**src/rtl/uart_autobaud.sv**
```systemverilog
// rtl/uart_autobaud.sv - automatic baud-rate detector locking onto a 0x55 sync character
//
// Purpose:
//   Once armed, waits for the RX line to sit idle-high, times the five falling
//   edges of a 0x55 character (eight bit periods) and picks the nearest of the
//   eight supported baud codes for the baud generator.
//
// Ports:
//   clk          in   clock
//   rst          in   synchronous reset, active-high
//   i_start      in   single-cycle arm pulse, ignored while busy
//   i_abort      in   return to IDLE without a done/error pulse
//   i_rx         in   raw asynchronous RX line
//   o_baud_rate  out  selected baud code (0 = 9600 ... 7 = 921600)
//   o_busy       out  high from accepted start until done/error/abort
//   o_done       out  1-cycle pulse on successful detection
//   o_error      out  1-cycle pulse on out-of-range measurement or timeout

module uart_autobaud #(
    parameter int CLK_FREQ    = 100000000,
    parameter int IDLE_CYCLES = 2 * (CLK_FREQ / 9600)
) (
    input  logic       clk,
    input  logic       rst,
    input  logic       i_start,
    input  logic       i_abort,
    input  logic       i_rx,
    output logic [2:0] o_baud_rate,
    output logic       o_busy,
    output logic       o_done,
    output logic       o_error
);

    // Dividers for codes 0..7
    localparam int D0 = CLK_FREQ / 9600;
    localparam int D1 = CLK_FREQ / 19200;
    localparam int D2 = CLK_FREQ / 38400;
    localparam int D3 = CLK_FREQ / 57600;
    localparam int D4 = CLK_FREQ / 115200;
    localparam int D5 = CLK_FREQ / 230400;
    localparam int D6 = CLK_FREQ / 460800;
    localparam int D7 = CLK_FREQ / 921600;

    // Accepted bit-period window and the measurement timeout (8 slowest periods)
    localparam int P_LO  = D7 - D7 / 4;
    localparam int P_HI  = D0 + D0 / 4;
    localparam int N_MAX = 8 * P_HI;
    localparam int NW    = $clog2(N_MAX + 1);
    localparam int IW    = $clog2(IDLE_CYCLES + 1);

    localparam logic [NW-1:0] P_LO_V      = NW'(P_LO);
    localparam logic [NW-1:0] P_HI_V      = NW'(P_HI);
    localparam logic [NW-1:0] N_LAST_V    = NW'(N_MAX - 1);
    localparam logic [IW-1:0] IDLE_LAST_V = IW'(IDLE_CYCLES - 1);

    // Midpoints between neighbouring dividers
    localparam logic [NW-1:0] T1 = NW'((D0 + D1) / 2);
    localparam logic [NW-1:0] T2 = NW'((D1 + D2) / 2);
    localparam logic [NW-1:0] T3 = NW'((D2 + D3) / 2);
    localparam logic [NW-1:0] T4 = NW'((D3 + D4) / 2);
    localparam logic [NW-1:0] T5 = NW'((D4 + D5) / 2);
    localparam logic [NW-1:0] T6 = NW'((D5 + D6) / 2);
    localparam logic [NW-1:0] T7 = NW'((D6 + D7) / 2);

    typedef enum logic [2:0] {
        S_IDLE,
        S_WAIT_IDLE,
        S_WAIT_FALL,
        S_MEASURE,
        S_CLASSIFY
    } state_t;

    state_t          r_state;
    state_t          w_state_nxt;
    logic            r_sync1;
    logic            r_sync2;
    logic            r_prev;
    logic [NW-1:0]   r_n;
    logic [NW-1:0]   w_n_nxt;
    logic [2:0]      r_e;
    logic [2:0]      w_e_nxt;
    logic [IW-1:0]   r_idle;
    logic [IW-1:0]   w_idle_nxt;
    logic [2:0]      r_baud;
    logic [2:0]      w_baud_nxt;
    logic            r_busy;
    logic            w_busy_nxt;
    logic            r_done;
    logic            w_done_nxt;
    logic            r_error;
    logic            w_error_nxt;
    logic            w_fall;
    logic [NW-1:0]   w_p;
    logic [2:0]      w_code;

    // Input synchronizer plus previous sample for edge detection; all idle high
    always_ff @(posedge clk) begin
        if (rst) begin
            r_sync1 <= 1'b1;
            r_sync2 <= 1'b1;
            r_prev  <= 1'b1;
        end else begin
            r_sync1 <= i_rx;
            r_sync2 <= r_sync1;
            r_prev  <= r_sync2;
        end
    end

    assign w_fall = r_prev & ~r_sync2;

    // Average bit period over the eight measured bit times
    assign w_p = r_n >> 3;

    always_comb begin
        w_code = 3'd7;
        if      (w_p >= T1) w_code = 3'd0;
        else if (w_p >= T2) w_code = 3'd1;
        else if (w_p >= T3) w_code = 3'd2;
        else if (w_p >= T4) w_code = 3'd3;
        else if (w_p >= T5) w_code = 3'd4;
        else if (w_p >= T6) w_code = 3'd5;
        else if (w_p >= T7) w_code = 3'd6;
    end

    always_ff @(posedge clk) begin
        if (rst) begin
            r_state <= S_IDLE;
            r_n     <= '0;
            r_e     <= '0;
            r_idle  <= '0;
            r_baud  <= 3'b000;
            r_busy  <= 1'b0;
            r_done  <= 1'b0;
            r_error <= 1'b0;
        end else begin
            r_state <= w_state_nxt;
            r_n     <= w_n_nxt;
            r_e     <= w_e_nxt;
            r_idle  <= w_idle_nxt;
            r_baud  <= w_baud_nxt;
            r_busy  <= w_busy_nxt;
            r_done  <= w_done_nxt;
            r_error <= w_error_nxt;
        end
    end

    always_comb begin
        w_state_nxt = r_state;
        w_n_nxt     = r_n;
        w_e_nxt     = r_e;
        w_idle_nxt  = r_idle;
        w_baud_nxt  = r_baud;
        w_busy_nxt  = r_busy;
        w_done_nxt  = 1'b0;
        w_error_nxt = 1'b0;

        if (i_abort) begin
            // Abort beats start: a simultaneous start in IDLE is dropped
            if (r_state != S_IDLE) begin
                w_state_nxt = S_IDLE;
                w_busy_nxt  = 1'b0;
            end
        end else begin
            case (r_state)
                S_IDLE: begin
                    if (i_start) begin
                        w_state_nxt = S_WAIT_IDLE;
                        w_idle_nxt  = '0;
                        w_busy_nxt  = 1'b1;
                    end
                end
                S_WAIT_IDLE: begin
                    if (r_sync2) begin
                        if (r_idle == IDLE_LAST_V) begin
                            w_state_nxt = S_WAIT_FALL;
                        end else begin
                            w_idle_nxt = r_idle + 1'b1;
                        end
                    end else begin
                        w_idle_nxt = '0;
                    end
                end
                S_WAIT_FALL: begin
                    if (w_fall) begin
                        w_state_nxt = S_MEASURE;
                        w_n_nxt     = '0;
                        w_e_nxt     = 3'd1;
                    end
                end
                S_MEASURE: begin
                    if (w_fall && (r_e == 3'd4)) begin
                        // Fifth edge: N includes this cycle, i.e. exactly 8 bit times
                        w_state_nxt = S_CLASSIFY;
                        w_n_nxt     = r_n + 1'b1;
                    end else if (r_n == N_LAST_V) begin
                        // N would reach the timeout value; stop before it can wrap
                        w_state_nxt = S_IDLE;
                        w_busy_nxt  = 1'b0;
                        w_error_nxt = 1'b1;
                    end else begin
                        w_n_nxt = r_n + 1'b1;
                        if (w_fall) begin
                            w_e_nxt = r_e + 1'b1;
                        end
                    end
                end
                S_CLASSIFY: begin
                    w_state_nxt = S_IDLE;
                    w_busy_nxt  = 1'b0;
                    if ((w_p < P_LO_V) || (w_p > P_HI_V)) begin
                        w_error_nxt = 1'b1;
                    end else begin
                        w_baud_nxt = w_code;
                        w_done_nxt = 1'b1;
                    end
                end
                default: begin
                    w_state_nxt = S_IDLE;
                    w_busy_nxt  = 1'b0;
                end
            endcase
        end
    end

    assign o_baud_rate = r_baud;
    assign o_busy      = r_busy;
    assign o_done      = r_done;
    assign o_error     = r_error;

endmodule

```
**config.mk**
```make
export PLATFORM = ihp-sg13g2
export DESIGN_NAME = uart_autobaud
export DESIGN_NICKNAME = d
export VERILOG_FILES = /design/src/rtl/uart_autobaud.sv
export SDC_FILE = /design/constraint.sdc
export NUM_CORES = 1
export LEC_CHECK = 0
export BUFFER_PORTS_ARGS = -buffer_cell sg13g2_buf_2
export CORE_MARGIN = 24
export CORE_UTILIZATION = 56
export DETAILED_ROUTE_END_ITERATION = 6
export PLACE_DENSITY = 0.78
export RECOVER_POWER = 50
export SLEW_MARGIN = 20
export SYNTH_ARGS = -nofsm -noshare
export SYNTH_HDL_FRONTEND = slang
export SYNTH_SLANG_ARGS = --single-unit
```
**constraint.sdc**
```tcl
create_clock -name clk -period 1.2 [get_ports clk]
set_input_delay 0.06 -clock clk [delete_from_list [all_inputs] [get_ports clk]]
set_output_delay 0.06 -clock clk [all_outputs]
set_load 0.005 [all_outputs]
```
**ihp-sg13g2_excerpts/config.mk**
```make
# Some lines of ihp-sg13g2/config.mk
# A value set with ?= is a default, which the design's own settings replace.
export DONT_USE_CELLS += \
sg13g2_lgcp_1 \
sg13g2_sighold \
sg13g2_slgcp_1 \
sg13g2_dfrbp_2
export CORE_MARGIN ?= 17.5
export PLACE_DENSITY ?= 0.65
export MIN_ROUTING_LAYER    ?= Metal2
export MAX_ROUTING_LAYER    ?= Metal5
```
**ihp-sg13g2_excerpts/tech.lef**
```lef
# Some lines of ihp-sg13g2/lef/sg13g2_tech.lef
LAYER Metal1
  TYPE ROUTING ;
  DIRECTION HORIZONTAL ;
  PITCH 0.42 ;
  WIDTH 0.16 ;
END Metal1
LAYER Metal2
  TYPE ROUTING ;
  DIRECTION VERTICAL ;
  PITCH 0.48 ;
  WIDTH 0.20 ;
END Metal2
LAYER Metal3
  TYPE ROUTING ;
  DIRECTION HORIZONTAL ;
  PITCH 0.42 ;
  WIDTH 0.20 ;
END Metal3
LAYER Metal4
  TYPE ROUTING ;
  DIRECTION VERTICAL ;
  PITCH 0.48 ;
  WIDTH 0.20 ;
END Metal4
LAYER Metal5
  TYPE ROUTING ;
  DIRECTION HORIZONTAL ;
  PITCH 0.42 ;
  WIDTH 0.20 ;
END Metal5
# Some lines of ihp-sg13g2/lef/sg13g2_stdcell.lef
SITE CoreSite
  CLASS CORE ;
  SIZE 0.48 BY 3.78 ;
END CoreSite
```
**ihp-sg13g2_excerpts/setRC.tcl**
```tcl
# Some lines of ihp-sg13g2/setRC.tcl
# kohm/um and pF/um, for estimates until the routed wires are extracted.
set_layer_rc -layer Metal2 -resistance 2.53519E-03 -capacitance 1.69121E-04
set_layer_rc -layer Metal3 -resistance 1.54329E-03 -capacitance 1.82832E-04
set_layer_rc -layer Metal4 -resistance 6.31424E-04 -capacitance 1.66454E-04
set_layer_rc -layer Metal5 -resistance 6.84051E-04 -capacitance 8.57431E-05
set_wire_rc -signal -resistance 2.07259E-03 -capacitance 1.73072E-04
set_wire_rc -clock -resistance 2.48603E-03 -capacitance 1.44812E-04
```
**ihp-sg13g2_excerpts/cells.lib**
```liberty
/* Parts of the Liberty data used for synthesis and timing (excerpt, values as in the source).
   Cells: for some kinds of gate, the type with the most instances after synthesis (run 1). Some
   cells of the worst setup path after synthesis (run 1) are included. Delay tables are given for
   some arcs of that path, cut to the rows and columns near its slews and loads. Other cells,
   attributes and tables are omitted. */
/* ihp-sg13g2/lib/sg13g2_stdcell_typ_1p20V_25C.lib */
library (sg13g2_stdcell_typ_1p20V_25C) {
  delay_model : table_lookup;
  capacitive_load_unit (1,pf);
  leakage_power_unit : "1pW";
  time_unit : "1ns";
  voltage_unit : "1V";
  nom_temperature : 25;
  nom_voltage : 1.2;
  operating_conditions (sg13g2_stdcell_typ_1p20V_25C) {
    process : 1;
    temperature : 25;
    voltage : 1.2;
  }
  lu_table_template (TIMING_DELAY_7x7ds1) {
    variable_1 : input_net_transition;
    variable_2 : total_output_net_capacitance;
  }
  cell (sg13g2_a21oi_2) {
    area : 14.5152;
    pin (Y) {
      direction : "output";
      function : "!((A1*A2)+B1)";
      timing () {
        related_pin : "A1";
        timing_sense : negative_unate;
        timing_type : combinational;
        cell_rise (TIMING_DELAY_7x7ds1) {
          index_1 ("0.0186, 0.0966");
          index_2 ("0.001, 0.0468, 0.078");
          values ( \
            "0.0426892, 0.17852, 0.269002", \
            "0.0672979, 0.210893, 0.301835" \
          );
        }
      }
    }
    pin (A1) {
      direction : "input";
      capacitance : 0.00581304;
    }
    pin (A2) {
      direction : "input";
      capacitance : 0.00608028;
    }
    pin (B1) {
      direction : "input";
      capacitance : 0.00564011;
    }
  }
  cell (sg13g2_buf_4) {
    area : 14.5152;
    pin (X) {
      direction : "output";
      function : "A";
      timing () {
        related_pin : "A";
        timing_sense : positive_unate;
        timing_type : combinational;
        cell_fall (TIMING_DELAY_7x7ds1) {
          index_1 ("0.174, 0.3294");
          index_2 ("0.001, 0.0936");
          values ( \
            "0.124525, 0.191821", \
            "0.159644, 0.231784" \
          );
        }
      }
    }
    pin (A) {
      direction : "input";
      capacitance : 0.00370215;
    }
  }
  cell (sg13g2_dfrbpq_1) {
    area : 48.9888;
    cell_leakage_power : 510.516;
    pin (Q) {
      direction : "output";
      function : "IQ";
    }
    pin (CLK) {
      direction : "input";
      capacitance : 0.00276968;
    }
    pin (D) {
      direction : "input";
      capacitance : 0.00141962;
    }
    pin (RESET_B) {
      direction : "input";
      capacitance : 0.00508666;
    }
    ff (IQ,IQN) {
      clear : "RESET_B'";
      clocked_on : "CLK";
      next_state : "D";
    }
  }
  cell (sg13g2_nand2_1) {
    area : 7.2576;
    cell_leakage_power : 81.2456;
    pin (Y) {
      direction : "output";
      function : "!(A*B)";
    }
    pin (A) {
      direction : "input";
      capacitance : 0.00288593;
    }
    pin (B) {
      direction : "input";
      capacitance : 0.00297812;
    }
  }
  cell (sg13g2_nand3_1) {
    area : 9.072;
    pin (Y) {
      direction : "output";
      function : "!(A*B*C)";
      timing () {
        related_pin : "B";
        timing_sense : negative_unate;
        timing_type : combinational;
        cell_rise (TIMING_DELAY_7x7ds1) {
          index_1 ("0.0186, 0.0966");
          index_2 ("0.001, 0.0234, 0.039");
          values ( \
            "0.0295372, 0.0930953, 0.136422", \
            "0.057047, 0.136423, 0.18092" \
          );
        }
      }
    }
    pin (A) {
      direction : "input";
      capacitance : 0.00287977;
    }
    pin (B) {
      direction : "input";
      capacitance : 0.00300949;
    }
    pin (C) {
      direction : "input";
      capacitance : 0.00297917;
    }
  }
  cell (sg13g2_nor2_1) {
    area : 7.2576;
    cell_leakage_power : 82.9235;
    pin (Y) {
      direction : "output";
      function : "!(A+B)";
    }
    pin (A) {
      direction : "input";
      capacitance : 0.00304068;
    }
    pin (B) {
      direction : "input";
      capacitance : 0.00291906;
    }
  }
  cell (sg13g2_o21ai_1) {
    area : 9.072;
    pin (Y) {
      direction : "output";
      function : "!((A1+A2)*B1)";
      timing () {
        related_pin : "A2";
        timing_sense : negative_unate;
        timing_type : combinational;
        cell_fall (TIMING_DELAY_7x7ds1) {
          index_1 ("0.0186, 0.0966");
          index_2 ("0.001, 0.0234");
          values ( \
            "0.0393224, 0.133673", \
            "0.0625656, 0.168741" \
          );
        }
      }
    }
    pin (A1) {
      direction : "input";
      capacitance : 0.00337155;
    }
    pin (A2) {
      direction : "input";
      capacitance : 0.0033406;
    }
    pin (B1) {
      direction : "input";
      capacitance : 0.00320963;
    }
  }
}
```
Word-level counts from Yosys, hierarchy flattened
Cells that the tools add are included.
{"block": "word_totals", "reg_bits": 47, "input_bits": 5}
{"block": "op_classes", "order_cmp": 9, "n_eq_ne": 23, "bitwise_logic": 5, "n_addsub": 3, "mux": 40, "reduce_logical": 15}
{"cell": "$mux 17", "count": 3}
{"cell": "$mux 3", "count": 16}
{"cell": "$mux 15", "count": 3}
{"cell": "$pmux 17 s2", "count": 1}
{"cell": "$pmux 15 s2", "count": 1}
{"cell": "$ge 14x12->1 const B", "count": 2}
{"cell": "$ne 3x3->1 const B", "count": 8}
{"cell": "$add 17x1->17 const B", "count": 1}
{"cell": "$eq 17x17->1 const B", "count": 1}
{"cell": "$add 15x1->15 const B", "count": 1}
{"cell": "$eq 15x15->1 const B", "count": 1}
{"cell": "$ge 14x10->1 const B", "count": 1}
{"cell": "$ge 14x11->1 const B", "count": 1}
{"cell": "$ge 14x13->1 const B", "count": 1}
{"cell": "$ge 14x8->1 const B", "count": 1}
{"cell": "$ge 14x9->1 const B", "count": 1}
{"cell": "$gt 14x14->1 const B", "count": 1}
{"cell": "$lt 14x7->1 const B", "count": 1}
{"cell": "$pmux 3 s4", "count": 1}
{"cell": "$reduce_and 6->1", "count": 2}
{"cell": "$mux 1", "count": 10}
{"cell": "$ne 2x2->1 const B", "count": 5}
{"cell": "$reduce_and 4->1", "count": 2}
{"cell": "$eq 3x2->1 const B", "count": 2}
{"cell": "20 further kinds", "count": 28}

Logic depth before layout (Yosys ltp)
Gate-level depths: netlist (run 1).
{"block": "depth", "ltp_word": 8, "ltp_mapped": 8, "depth_no_buf": 6}

Worst setup path before layout (run 1)
No wires, ideal clock.
{"block": "synth_path", "path_type": "flip-flop to flip-flop", "from": "register r_n[7]", "to": "register r_n[10]", "slack_ps": -55, "setup_ps": 126, "period_less_slack_ps": 1255, "path_stages_with_launch": 9, "arrival_ps": 1130, "required_time_ps": 1074, "cell_sequence": "dfrbpq_1 > buf_8 > nand4_1 > nor4_2 > nand4_1 > buf_4 > nand3_1 > o21ai_1 > a21oi_2"}
{"block": "synth_between", "elab_chain_cells": 4}
{"element": "from (decl)", "line": "78", "text": "logic [NW-1:0] r_n;"}
{"element": "from (signal assigned)", "line": "137", "text": "r_n <= w_n_nxt;"}
{"element": "$add 17x1->17", "line": "194, 201"}
{"element": "$mux 17", "line": "195", "text": "end else if (r_n == N_LAST_V) begin"}
{"element": "$mux 17", "line": "191", "text": "if (w_fall && (r_e == 3'd4)) begin"}
{"element": "$pmux 17 s2", "line": "164", "text": "case (r_state)"}
Several ways; a longest one is shown, not always the timed one. The select of a mux whose other input is x is not followed.
A chain may end at the register's enable or synchronous reset.

Worst setup path after layout (run 1)
{"block": "layout_path", "from": "register r_n[10]", "to": "register r_n[7]"}
{"block": "layout_between", "elab_chain_cells": 3}
{"element": "$eq 17x17->1", "line": "195"}
{"element": "$ne 3x3->1 (no line)"}
{"element": "$reduce_and 4->1 (no line)"}
Every way passes these cells.

Use of the excerpt's cells after synthesis (run 1)
{"lib_cell": "dfrbpq_1", "count": 47, "total_area_um2": 2302.5}
{"lib_cell": "nor2_1", "count": 43, "total_area_um2": 312.1}
{"lib_cell": "nand2_1", "count": 24, "total_area_um2": 174.2}
{"lib_cell": "nand3_1", "count": 22, "total_area_um2": 199.6}
{"lib_cell": "o21ai_1", "count": 22, "total_area_um2": 199.6}
{"lib_cell": "buf_4", "count": 6, "total_area_um2": 87.1}
{"lib_cell": "a21oi_2", "count": 1, "total_area_um2": 14.5}
{"lib_cell": "other types (29)", "count": 196, "total_area_um2": 2142.7}
{"lib_cell": "total", "count": 361, "total_area_um2": 5432.2}

Cell delays on the worst setup path before layout (run 1)
No wires, ideal clock.
{"block": "synth_launch", "path_type": "flip-flop to flip-flop", "launch_clk_at_ns": 0.0000}
{"lib_cell": "dfrbpq_1", "arc": "CLK->Q", "edge_in_out": "rise->rise", "input_transition_ns": 0.0000, "load_pF": 0.0087, "cell_delay_ns": 0.1698}
{"lib_cell": "buf_8", "arc": "A->X", "edge_in_out": "rise->rise", "input_transition_ns": 0.0467, "load_pF": 0.0289, "cell_delay_ns": 0.0805}
{"lib_cell": "nand4_1", "arc": "B->Y", "edge_in_out": "rise->fall", "input_transition_ns": 0.0291, "load_pF": 0.0085, "cell_delay_ns": 0.1345}
{"lib_cell": "nor4_2", "arc": "C->Y", "edge_in_out": "fall->rise", "input_transition_ns": 0.1328, "load_pF": 0.0062, "cell_delay_ns": 0.1546}
{"lib_cell": "nand4_1", "arc": "B->Y", "edge_in_out": "rise->fall", "input_transition_ns": 0.1239, "load_pF": 0.0173, "cell_delay_ns": 0.2405}
{"lib_cell": "buf_4", "arc": "A->X", "edge_in_out": "fall->fall", "input_transition_ns": 0.2294, "load_pF": 0.0291, "cell_delay_ns": 0.1580}
{"lib_cell": "nand3_1", "arc": "B->Y", "edge_in_out": "fall->rise", "input_transition_ns": 0.0448, "load_pF": 0.0086, "cell_delay_ns": 0.0622}
{"lib_cell": "o21ai_1", "arc": "A2->Y", "edge_in_out": "rise->fall", "input_transition_ns": 0.0597, "load_pF": 0.0059, "cell_delay_ns": 0.0734}
{"lib_cell": "a21oi_2", "arc": "A1->Y", "edge_in_out": "fall->rise", "input_transition_ns": 0.0576, "load_pF": 0.0014, "cell_delay_ns": 0.0562}
{"block": "synth_path_end", "arrival_ns": 1.1297, "required_time_ns": 1.0742, "slack_ns": -0.0555}

==> results.md, run 1 <==
- RSZ-0062 raised after global routing: yes
- Site row count: 25
- Setup ws final: -112 ps
- Pin count of the biggest net entering global routing: 9
- Worst Path Arrival: 1430 ps
- Metal4 usage: 0.00128
- Antenna cells: 0
- Leak Pwr: 184 nW
- Required @ worst endpoint: between 1000 and 1500 ps
- Global-route wire length before repair: between 15 and 20 mm
- Largest area contributor in the netlist: dfrbpq_1
- Non-filler cells, final: a little over 500
- Reg-to-Reg Start: r_n[10]
- Final slew viol count: 0
- Max_cap viols: 0
- CTS Root Cell: buf_4
- Final setup viols: 22
- Crit-path max FO: 8
- Full die area: 21500 sq um
- Startpoint Class: register
- Total power: about 0.0029 W
- R2R cell count: 9
- Total GRT Usage: 0.0676
- Nets@finish: roughly 520
- CTS buffer count: 9
- Worst setup startpoint: r_n[10]
- Initial core utilization: 0.584
- Failing checks: setup timing
- Crit end category: register
- Headroom to the max-slew limit: 0.912
- Clock Skews: a little under 8 ps
- Worst ir drop on vdd: approximately 6.1 mV
- Vias in the first global route: about 2900
- Hold crit path type: in2reg
- I/O Pins: 11
- Share of cells above drive strength 1: 0.182
- Synthesized area: ~5400 sq um
- Crit path kind: reg2reg
- Tightest Pin Transition: 221 ps
- Pre-CTS WS: -94.3 ps
- Sequential fraction of the synthesis area: 0.424
- Die Ht: 146 um
- Clock latency on the worst-skew pair: around 230 ps
- F_max: ~760 MHz
- Clock tree sinks: between 40 and 50
- Crit share post-route: 1.09
- Seq cells post-synth: 47
- Reg2Reg Capture Point: r_n[7]
- Max-fanout violation count: 0
- Fillers: 436
- Die X: roughly 150 um
- Well tap count: 0
- Global route hottest layer: Metal2
- Post-synth top cells: dfrbpq_1, nor2_1, nand2_1
- Period minus WS final: ~1300 ps
- Port buffer count: 10
- Post-Synthesis Cells: 361
- Top cell type's share of synthesized area: 0.424
- Hold Violations, Final: 0
- Detailed Route Iter0 Violations: around 220
- Metal3 Use GR: 0.0975
- Max Root-Sink Buffers: 2
- Worst-path clk slew: about 50 ps
- Hold worst-path end: r_state[1]
- Yosys warns: 1
- Library cells used by synthesis: 36
- Avg Inst Size Synth: roughly 15 sq um
- Synth Flop Type: dfrbpq_1
- Dpl cells: 481
- Remaining DRCs: 0
- R2R setup slack: -110 ps
- Routed wire per std cell: around 21 um
- Vias: 3059
- Dpl hpwl: between 8 and 9 mm
- Pre-antenna DRT Iters: 6
- Metal2 Track Usage GR: 0.182
- Outcome: finished with violations
- H-tree levels: 3
- Gpl congestion: around 0.5
- Routed Wire Length: 11.1 mm
- P&R area growth vs syn: 27.0%
- Final hold slack: roughly 100 ps
- Drt via density: around 5.9
- Core area: 9300 sq um
- CTS tree: built
- GRT overflow: 0
- Power Density: between 400 and 500 nW/um^2
- Count leader, synth: dfrbpq_1
- Final ANT Viol Nets: 0
- Setup TNS: -1620 ps
- Initial antenna violation count: 0
- Hold Path Depth: 4
- HP Start: rst
- Ranking of synthesized cells by area: dfrbpq_1, nor2_1, xnor2_1
power by group:
part / switching, W / internal [W] / total [W]
Clock: 0.000340 / 0.000334 / 0.000675
Combinational: 0.0000599 / 0.0000264 / 0.0000863
Sequential: 0.00000255 / 0.00211 / 0.00211
Total: 0.000403 / 0.00247 / 0.00288
worst max-delay path by stage:
stage,end,cells after the start,slack (ps)
floorplan,r_n[10],8,-50
CTS,r_n[12],8,-60
detailed placement,o_baud_rate[2],8,-90
global placement,r_n[12],7,-60
finish,r_n[7],9,-110
global route,o_baud_rate[0],8,-210
routing by layer:
metal	wire length, um	up-vias
Metal1	-	1550
Metal3	4240	137
Metal4	681	0
Metal2	6140	1372
Metal5	0	-
cells by family (layout without fill, tap and decap cells):
logic type	count (synthesis)	count (layout)	share of synthesized area
simple gates	190	190	0.328
compound gates	55	55	0.101
flops	47	47	0.424
buf+inv	42	152	0.0748
xor+xnor	24	24	0.0641
mux	2	2	0.00668
other cells	1	47	0.00134
flip-flops by register name, summed over array words and instances, names as in the netlist:
register / flops
r_prev: 1
r_idle: 15
o_busy: 1
o_done: 1
r_state: 3
r_sync1: 1
r_e: 3
r_sync2: 1
r_n: 17
o_baud_rate: 3
o_error: 1
worst max-delay path, stage by stage (launching register included):
cell,delay [ps]
dfrbpq_2,200
nand4_1,150
buf_1,110
nor4_2,140
nand4_1,140
buf_4,130
buf_2,90
nand2_2,60
a21o_1,80
a21o_1,100
timing repair:
item,4_1_cts,5_1_grt
setup endpoints to repair,20,38
hold buffers,1,0
gates resized for setup,14,46
setup buffers,5,17
endpoints found under the hold margin,1,0
pin swaps,14,32
cells in the final DEF, fill, tap and decap left out, drive strengths merged, types with 5 or more instances in the layout:
cell | synthesis | layout
o21ai | 22 | 22
or3 | 6 | 6
inv | 20 | 21
a21o | 5 | 5
a21oi | 21 | 21
dfrbpq | 47 | 47
nor2b | 6 | 6
nand3 | 22 | 22
nand2b | 7 | 7
nand4 | 19 | 19
or2 | 8 | 8
nor3 | 20 | 20
nand2 | 25 | 25
tiehi | 1 | 47
nor2 | 44 | 44
buf | 22 | 130
xnor2 | 17 | 17
and2 | 10 | 10
xor2 | 7 | 7
nor4 | 12 | 12
cell type report:
cell class | count | area [sq um] | area share
Timing Repair Buffer | 116 | 1040 | 0.151
Tie cell | 47 | 341 | 0.0495
Clock inverter | 1 | 5.44 | 0.000789
Sequential cell | 47 | 2330 | 0.338
Multi-Input combinational cell | 271 | 2890 | 0.420
Inverter | 20 | 109 | 0.0158
Clock buffer | 15 | 174 | 0.0253
metrics by stage:
| step | area, sq um | utilization |
|---|---|---|
| 5_1_grt | 6900 | 0.742 |
| 3_5_place_dp | 6270 | 0.674 |
| 2_1_floorplan | 5790 | - |
| 3_3_place_gp | 6270 | 0.674 |
| 6_report | 6900 | 0.742 |
| 4_1_cts | 6590 | 0.708 |
(Power assumes the default switching activity.)
==> inputs of run 2 (changes only) <==
CORE_UTILIZATION = 62   (was 56)
PLACE_DENSITY = 0.82   (was 0.78)
clock period = 1.3 ns   (was 1.2 ns; I/O delays follow)
==> results.md, run 2 (synthesized netlist as in run 1, its figures left out) <==
- Outcome: finished with violations
- Failing checks: setup timing
- Worst-path clk slew: ~50 ps
- Hold Violations, Final: 0
- Leading cell type in the layout, fill and taps excluded: buf_1
- CTS buffer count: 9
- Worst ir drop on vdd: between 4 and 5 mV
- Slowest cell delay on critical path: 220 ps
- GRT overflow: 0
- Power Density: 399 nW/um^2
- Leak Pwr: about 160 nW
- Clock tree sinks: 47
- Remaining DRCs: 0
- Site row count: 24
- Final slew viol count: 0
- Critical Path Most Common Cell: nand4_1
- Pre-antenna DRT Iters: 4
- Max Root-Sink Buffers: 2
- Setup TNS: -374 ps
- Hold worst-path end: o_baud_rate[1]
- Antenna cells: 0
- R2R setup slack: -60 ps
- F_max: 738 MHz
- Gpl congestion: between 0.5 and 0.6
- Flip-flop count of the largest register after layout: 17
- Reg2Reg Capture Point: r_n[6]
- Drt via density: between 6 and 7
- Final setup viols: 12
- CTS Root Cell: buf_4
- Headroom to the max-slew limit: 0.909
- HP Start: rst
- Hold Path Depth: 2
- Hold crit path type: in2reg
- Setup ws final: -55.5 ps
- Pre-CTS WS: -28.3 ps
- Clock Skews: approximately 9.0 ps
- I/O Pins: 11
- Core area: approximately 8500 sq um
- Clock latency on the worst-skew pair: between 200 and 250 ps
- Crit path kind: reg2reg
- Top flop regs: r_n: 17 flops, r_idle: 15 flops
- Full die area: around 20000 sq um
- Die Ht: between 100 and 150 um
- CP Cell Sequence: nand4_1, nor4_2, nand4_1, buf_4, buf_8, nand3_1, xor2_1, nor2_1
- Fillers: 367
- Reg-to-Reg Start: r_n[7]
- Most frequent cells in the layout: buf_1, tiehi, dfrbpq_1
- Area occupied by multi-input gates: 2820 sq um
- Initial core utilization: 0.640
- CTS tree: built
- P&R area growth vs syn: 19.7%
- Vias in the first global route: 2770
- Startpoint Class: register
- Port buffer count: 10
- Well tap count: 0
- Share of cells above drive strength 1: 0.135
- Max_cap viols: 0
- Nets@finish: a little under 500
- Global-route wire length before repair: between 15 and 20 mm
- Initial antenna violation count: 0
- RSZ-0062 raised after global routing: yes
- H-tree levels: 3
- Slowest cell on the critical path: dfrbpq_2
- Routed wire per std cell: ~22 um
- Total GRT Usage: 0.0721
- Worst Path Arrival: between 1000 and 1500 ps
- Crit-path max FO: 7
- Required @ worst endpoint: around 1400 ps
- Pin count of the biggest net entering global routing: 9
- Routed Wire Length: 10.8 mm
- Tightest Pin Transition: 227 ps
- Crit end category: register
- Detailed Route Iter0 Violations: 328
- Max-fanout violation count: 0
- Dpl hpwl: 7.65 mm
- Die X: ~140 um
- Vias: between 2000 and 3000
- R2R cell count: 8
- Period minus WS final: 1360 ps
- Crit share post-route: 1.04
- Most flops, register: r_n
- Final ANT Viol Nets: 0
- Reg area: between 2000 and 2500 sq um
[run 2: metal layers]
layer	vias to the layer above	track usage	wire length, um
Metal1	1498	-	-
Metal2	1276	0.197	5250
Metal3	191	0.0979	4140
Metal4	4	0.00586	1320
Metal5	-	0	60
[run 2: worst max-delay path: cells and delay by family (launching register included)]
| kind | cells | cell delay (ps) |
|---|---|---|
| simple gates | 5 | 670 |
| xor+xnor | 1 | 120 |
| buf+inv | 2 | 230 |
| flops | 1 | 220 |
[run 2: timing repair]
action / CTS / global route
setup buffers: 8 / 11
endpoints found under the setup margin: 9 / 36
gates resized for setup: 6 / 34
hold endpoints to repair: 1 / 0
hold buffers: 1 / 0
pin swaps: 8 / 20
[run 2: report_power, final]
part	switching [W]	internal, W
clock network	0.000311	0.000257
registers	0.00000235	0.00195
logic	0.0000538	0.0000226
total	0.000367	0.00223
[run 2: stage by stage]
step           total power [W]  instances  hold WS, ps  utilization  instance area (sq um)
5_1_grt                0.00268        482         12.9        0.766                   6500
2_1_floorplan          0.00203        407          170            -                   5770
3_5_place_dp           0.00204        452          240        0.705                   5990
6_report               0.00259        482         30.8        0.766                   6500
4_1_cts                0.00261        471         8.02        0.734                   6240
3_3_place_gp           0.00204        452          229        0.705                   5990
[run 2: how the worst max path moves through the flow]
stage               startpoint       to  slack (ps)  cells after the start
CTS                    r_sync2  r_n[12]         -10                      7
global placement       r_sync2  r_n[12]         0.6                      7
floorplan               r_n[7]  r_n[10]          40                      8
detailed placement      r_e[2]  r_n[12]         -30                      7
finish                  r_n[7]   r_n[6]         -60                      8
global route            r_n[9]   r_n[6]        -150                      8
[run 2: cell type report]
| class | count | share of cell area |
|---|---|---|
| multi-input cells | 271 | 0.434 |
| flip-flops and latches | 47 | 0.355 |
| repair buffers | 87 | 0.121 |
| tie cells | 47 | 0.0524 |
| clock buffers | 9 | 0.0201 |
| inverters | 20 | 0.0167 |
| clock inverters | 1 | 0.000837 |
==> inputs of run 3 (changes only) <==
REMOVE_ABC_BUFFERS = 1   (was default)
==> results.md, run 3 (synthesized netlist as in run 1, its figures left out) <==
- Leak Pwr: approximately 160 nW
- NetSw: 0.000365 W
- Full die area: about 20000 sq um
- Dpl cells: between 400 and 500
- Period minus WS final: between 1000 and 1500 ps
- Crit share post-route: 1.04
- Clock Skews: ~4.8 ps
- Detailed Route Iter0 Violations: 329
- Final ANT Viol Nets: 0
- Crit-path max FO: 5
- Initial core utilization: 0.640
- Worst Path Arrival: 1450 ps
- Switching Fraction: 0.141
- Initial antenna violation count: 0
- Final hold slack: between 70 and 80 ps
- Required @ worst endpoint: ~1400 ps
- Max Root-Sink Buffers: 2
- Gpl congestion: between 0.5 and 0.6
- RSZ-0062 raised after global routing: yes
- Pin count of the biggest net entering global routing: 9
- F_max: approximately 740 MHz
- Share of cells above drive strength 1: 0.0996
- Clock power frac: 0.219
- Outcome: finished with violations
- Most flops, register: r_n
- Tightest Pin Transition: approximately 320 ps
- Failing checks: setup timing
- Global-route wire length before repair: roughly 16 mm
- Worst ir drop on vdd: 3.19 mV
- I/O Pins: 11
- P_int: 0.00223 W
- Pre-antenna DRT Iters: 4
- Startpoint Class: register
- Drt via density: just over 6
- Leading cell type in the layout, fill and taps excluded: buf_1
- Placement Cell Area: 6040 sq um
- CTS buffer count: 9
- Vias: ~2900
- Die X: about 140 um
- Flip-flop count of the largest register after layout: 17
- Total GRT Usage: 0.0705
- Hold Violations, Final: 0
- Routed Wire Length: 9.93 mm
- Port buffer count: 10
- Vias in the first global route: roughly 2800
- Max_cap viols: 0
- Clock latency on the worst-skew pair: between 200 and 250 ps
- Top flop regs: r_n: 17 flops, r_idle: 15 flops
- Dpl hpwl: 7.62 mm
- Core area: around 8500 sq um
- Site row count: 24
- Worst-path clk slew: around 40 ps
- Most frequent cells in the layout: buf_1, tiehi, dfrbpq_1
- R2R setup slack: -50 ps
- Nets@finish: ~480
- Crit path kind: reg2reg
- Clock tree sinks: 47
- GRT overflow: 0
- Combinational share of power: 0.030
- Hold crit path type: in2reg
- Setup ws final: -52.3 ps
- H-tree levels: 3
- Final slew viol count: 0
- CTS Root Cell: buf_4
- Non-filler cells, final: approximately 470
- Remaining DRCs: 0
- Setup TNS: -67.3 ps
- Max-fanout violation count: 0
- Power Density: about 410 nW/um^2
- P&R area growth vs syn: 16.2%
- Cell area after layout: 6310 sq um
- Die Ht: around 140 um
- Pre-CTS WS: -11.3 ps
- Reg power frac: 0.752
- Well tap count: 0
- Final setup viols: 3
- Crit end category: register
- CTS tree: built
- Headroom to the max-slew limit: 0.873
- Routed wire per std cell: approximately 21 um
- Antenna cells: 0
==> run 3: cell types whose count changed in the layout (fill, tap and decap cells not counted), moves of 2 or more <==
cell      previous run  this run
buf_1               60        55
nor2_1              40        43
nor2_2               4         1
nor3_1              15        18
nor3_2               5         2
buf_2               17        15
buf_4               15        13
dfrbpq_1            42        44
dfrbpq_2             5         3
==> run 3: power groups by stage <==
| stage | clock (W) | sequential [W] | combinational [W] |
|---|---|---|---|
| CTS | 0.000587 | 0.00195 | 0.0000734 |
| floorplan | 0 | 0.00198 | 0.0000384 |
| detailed placement | 0 | 0.00198 | 0.0000713 |
| global route | 0.000642 | 0.00195 | 0.0000872 |
| finish | 0.000567 | 0.00195 | 0.0000771 |
| global placement | 0 | 0.00198 | 0.0000709 |
==> run 3: path summary, 6_finish.rpt <==
check                             start      end  depth (start not counted)
worst max-delay path             r_n[3]  r_n[15]                          9
worst min-delay path                rst  r_sync1                          2
worst max register to register   r_n[3]  r_n[15]                          9
worst min register to register  r_sync1  r_sync2                          1
==> run 3: through the flow <==
step	util	power (W)
2_1_floorplan	-	0.00201
3_3_place_gp	0.712	0.00205
3_5_place_dp	0.712	0.00205
4_1_cts	0.731	0.00261
5_1_grt	0.744	0.00268
6_report	0.744	0.00259
==> run 3: worst max-delay path: stages, from the launching register on <==
cell and delay [ps]:
dfrbpq_2 190, nand4_1 120, buf_4 110, buf_1 80, buf_2 80, nor4_2 110
and3_1 180, buf_1 100, nand4_1 140, a21oi_1 110
==> run 3: area by class of cell <==
cell class | count | area [sq um]
clock buffer | 9 | 131
clock inverter | 1 | 5.44
fill | 394 | 2180
inverter | 20 | 109
multi-input combinational | 271 | 2760
sequential | 47 | 2310
tie | 47 | 341
timing repair buffer | 77 | 657
==> run 3: repair_timing <==
| action | CTS | global route |
|---|---|---|
| cloned | 0 | 0 |
| pin swaps | 3 | 15 |
| hold buffers | 1 | 0 |
| setup endpoints to repair | 3 | 34 |
| setup buffers | 0 | 7 |
| endpoints found under the hold margin | 1 | 0 |
| gates resized for setup | 2 | 15 |
==> run 3: routing by layer <==
layer | up-vias | GRT usage | part of all wire | routed length (um)
Metal1 | 1463 | - | - | -
Metal2 | 1281 | 0.192 | 0.51 | 5090
Metal3 | 133 | 0.100 | 0.41 | 4110
Metal4 | 0 | 0.000937 | 0.074 | 732
Metal5 | - | 0 | 0 | 0
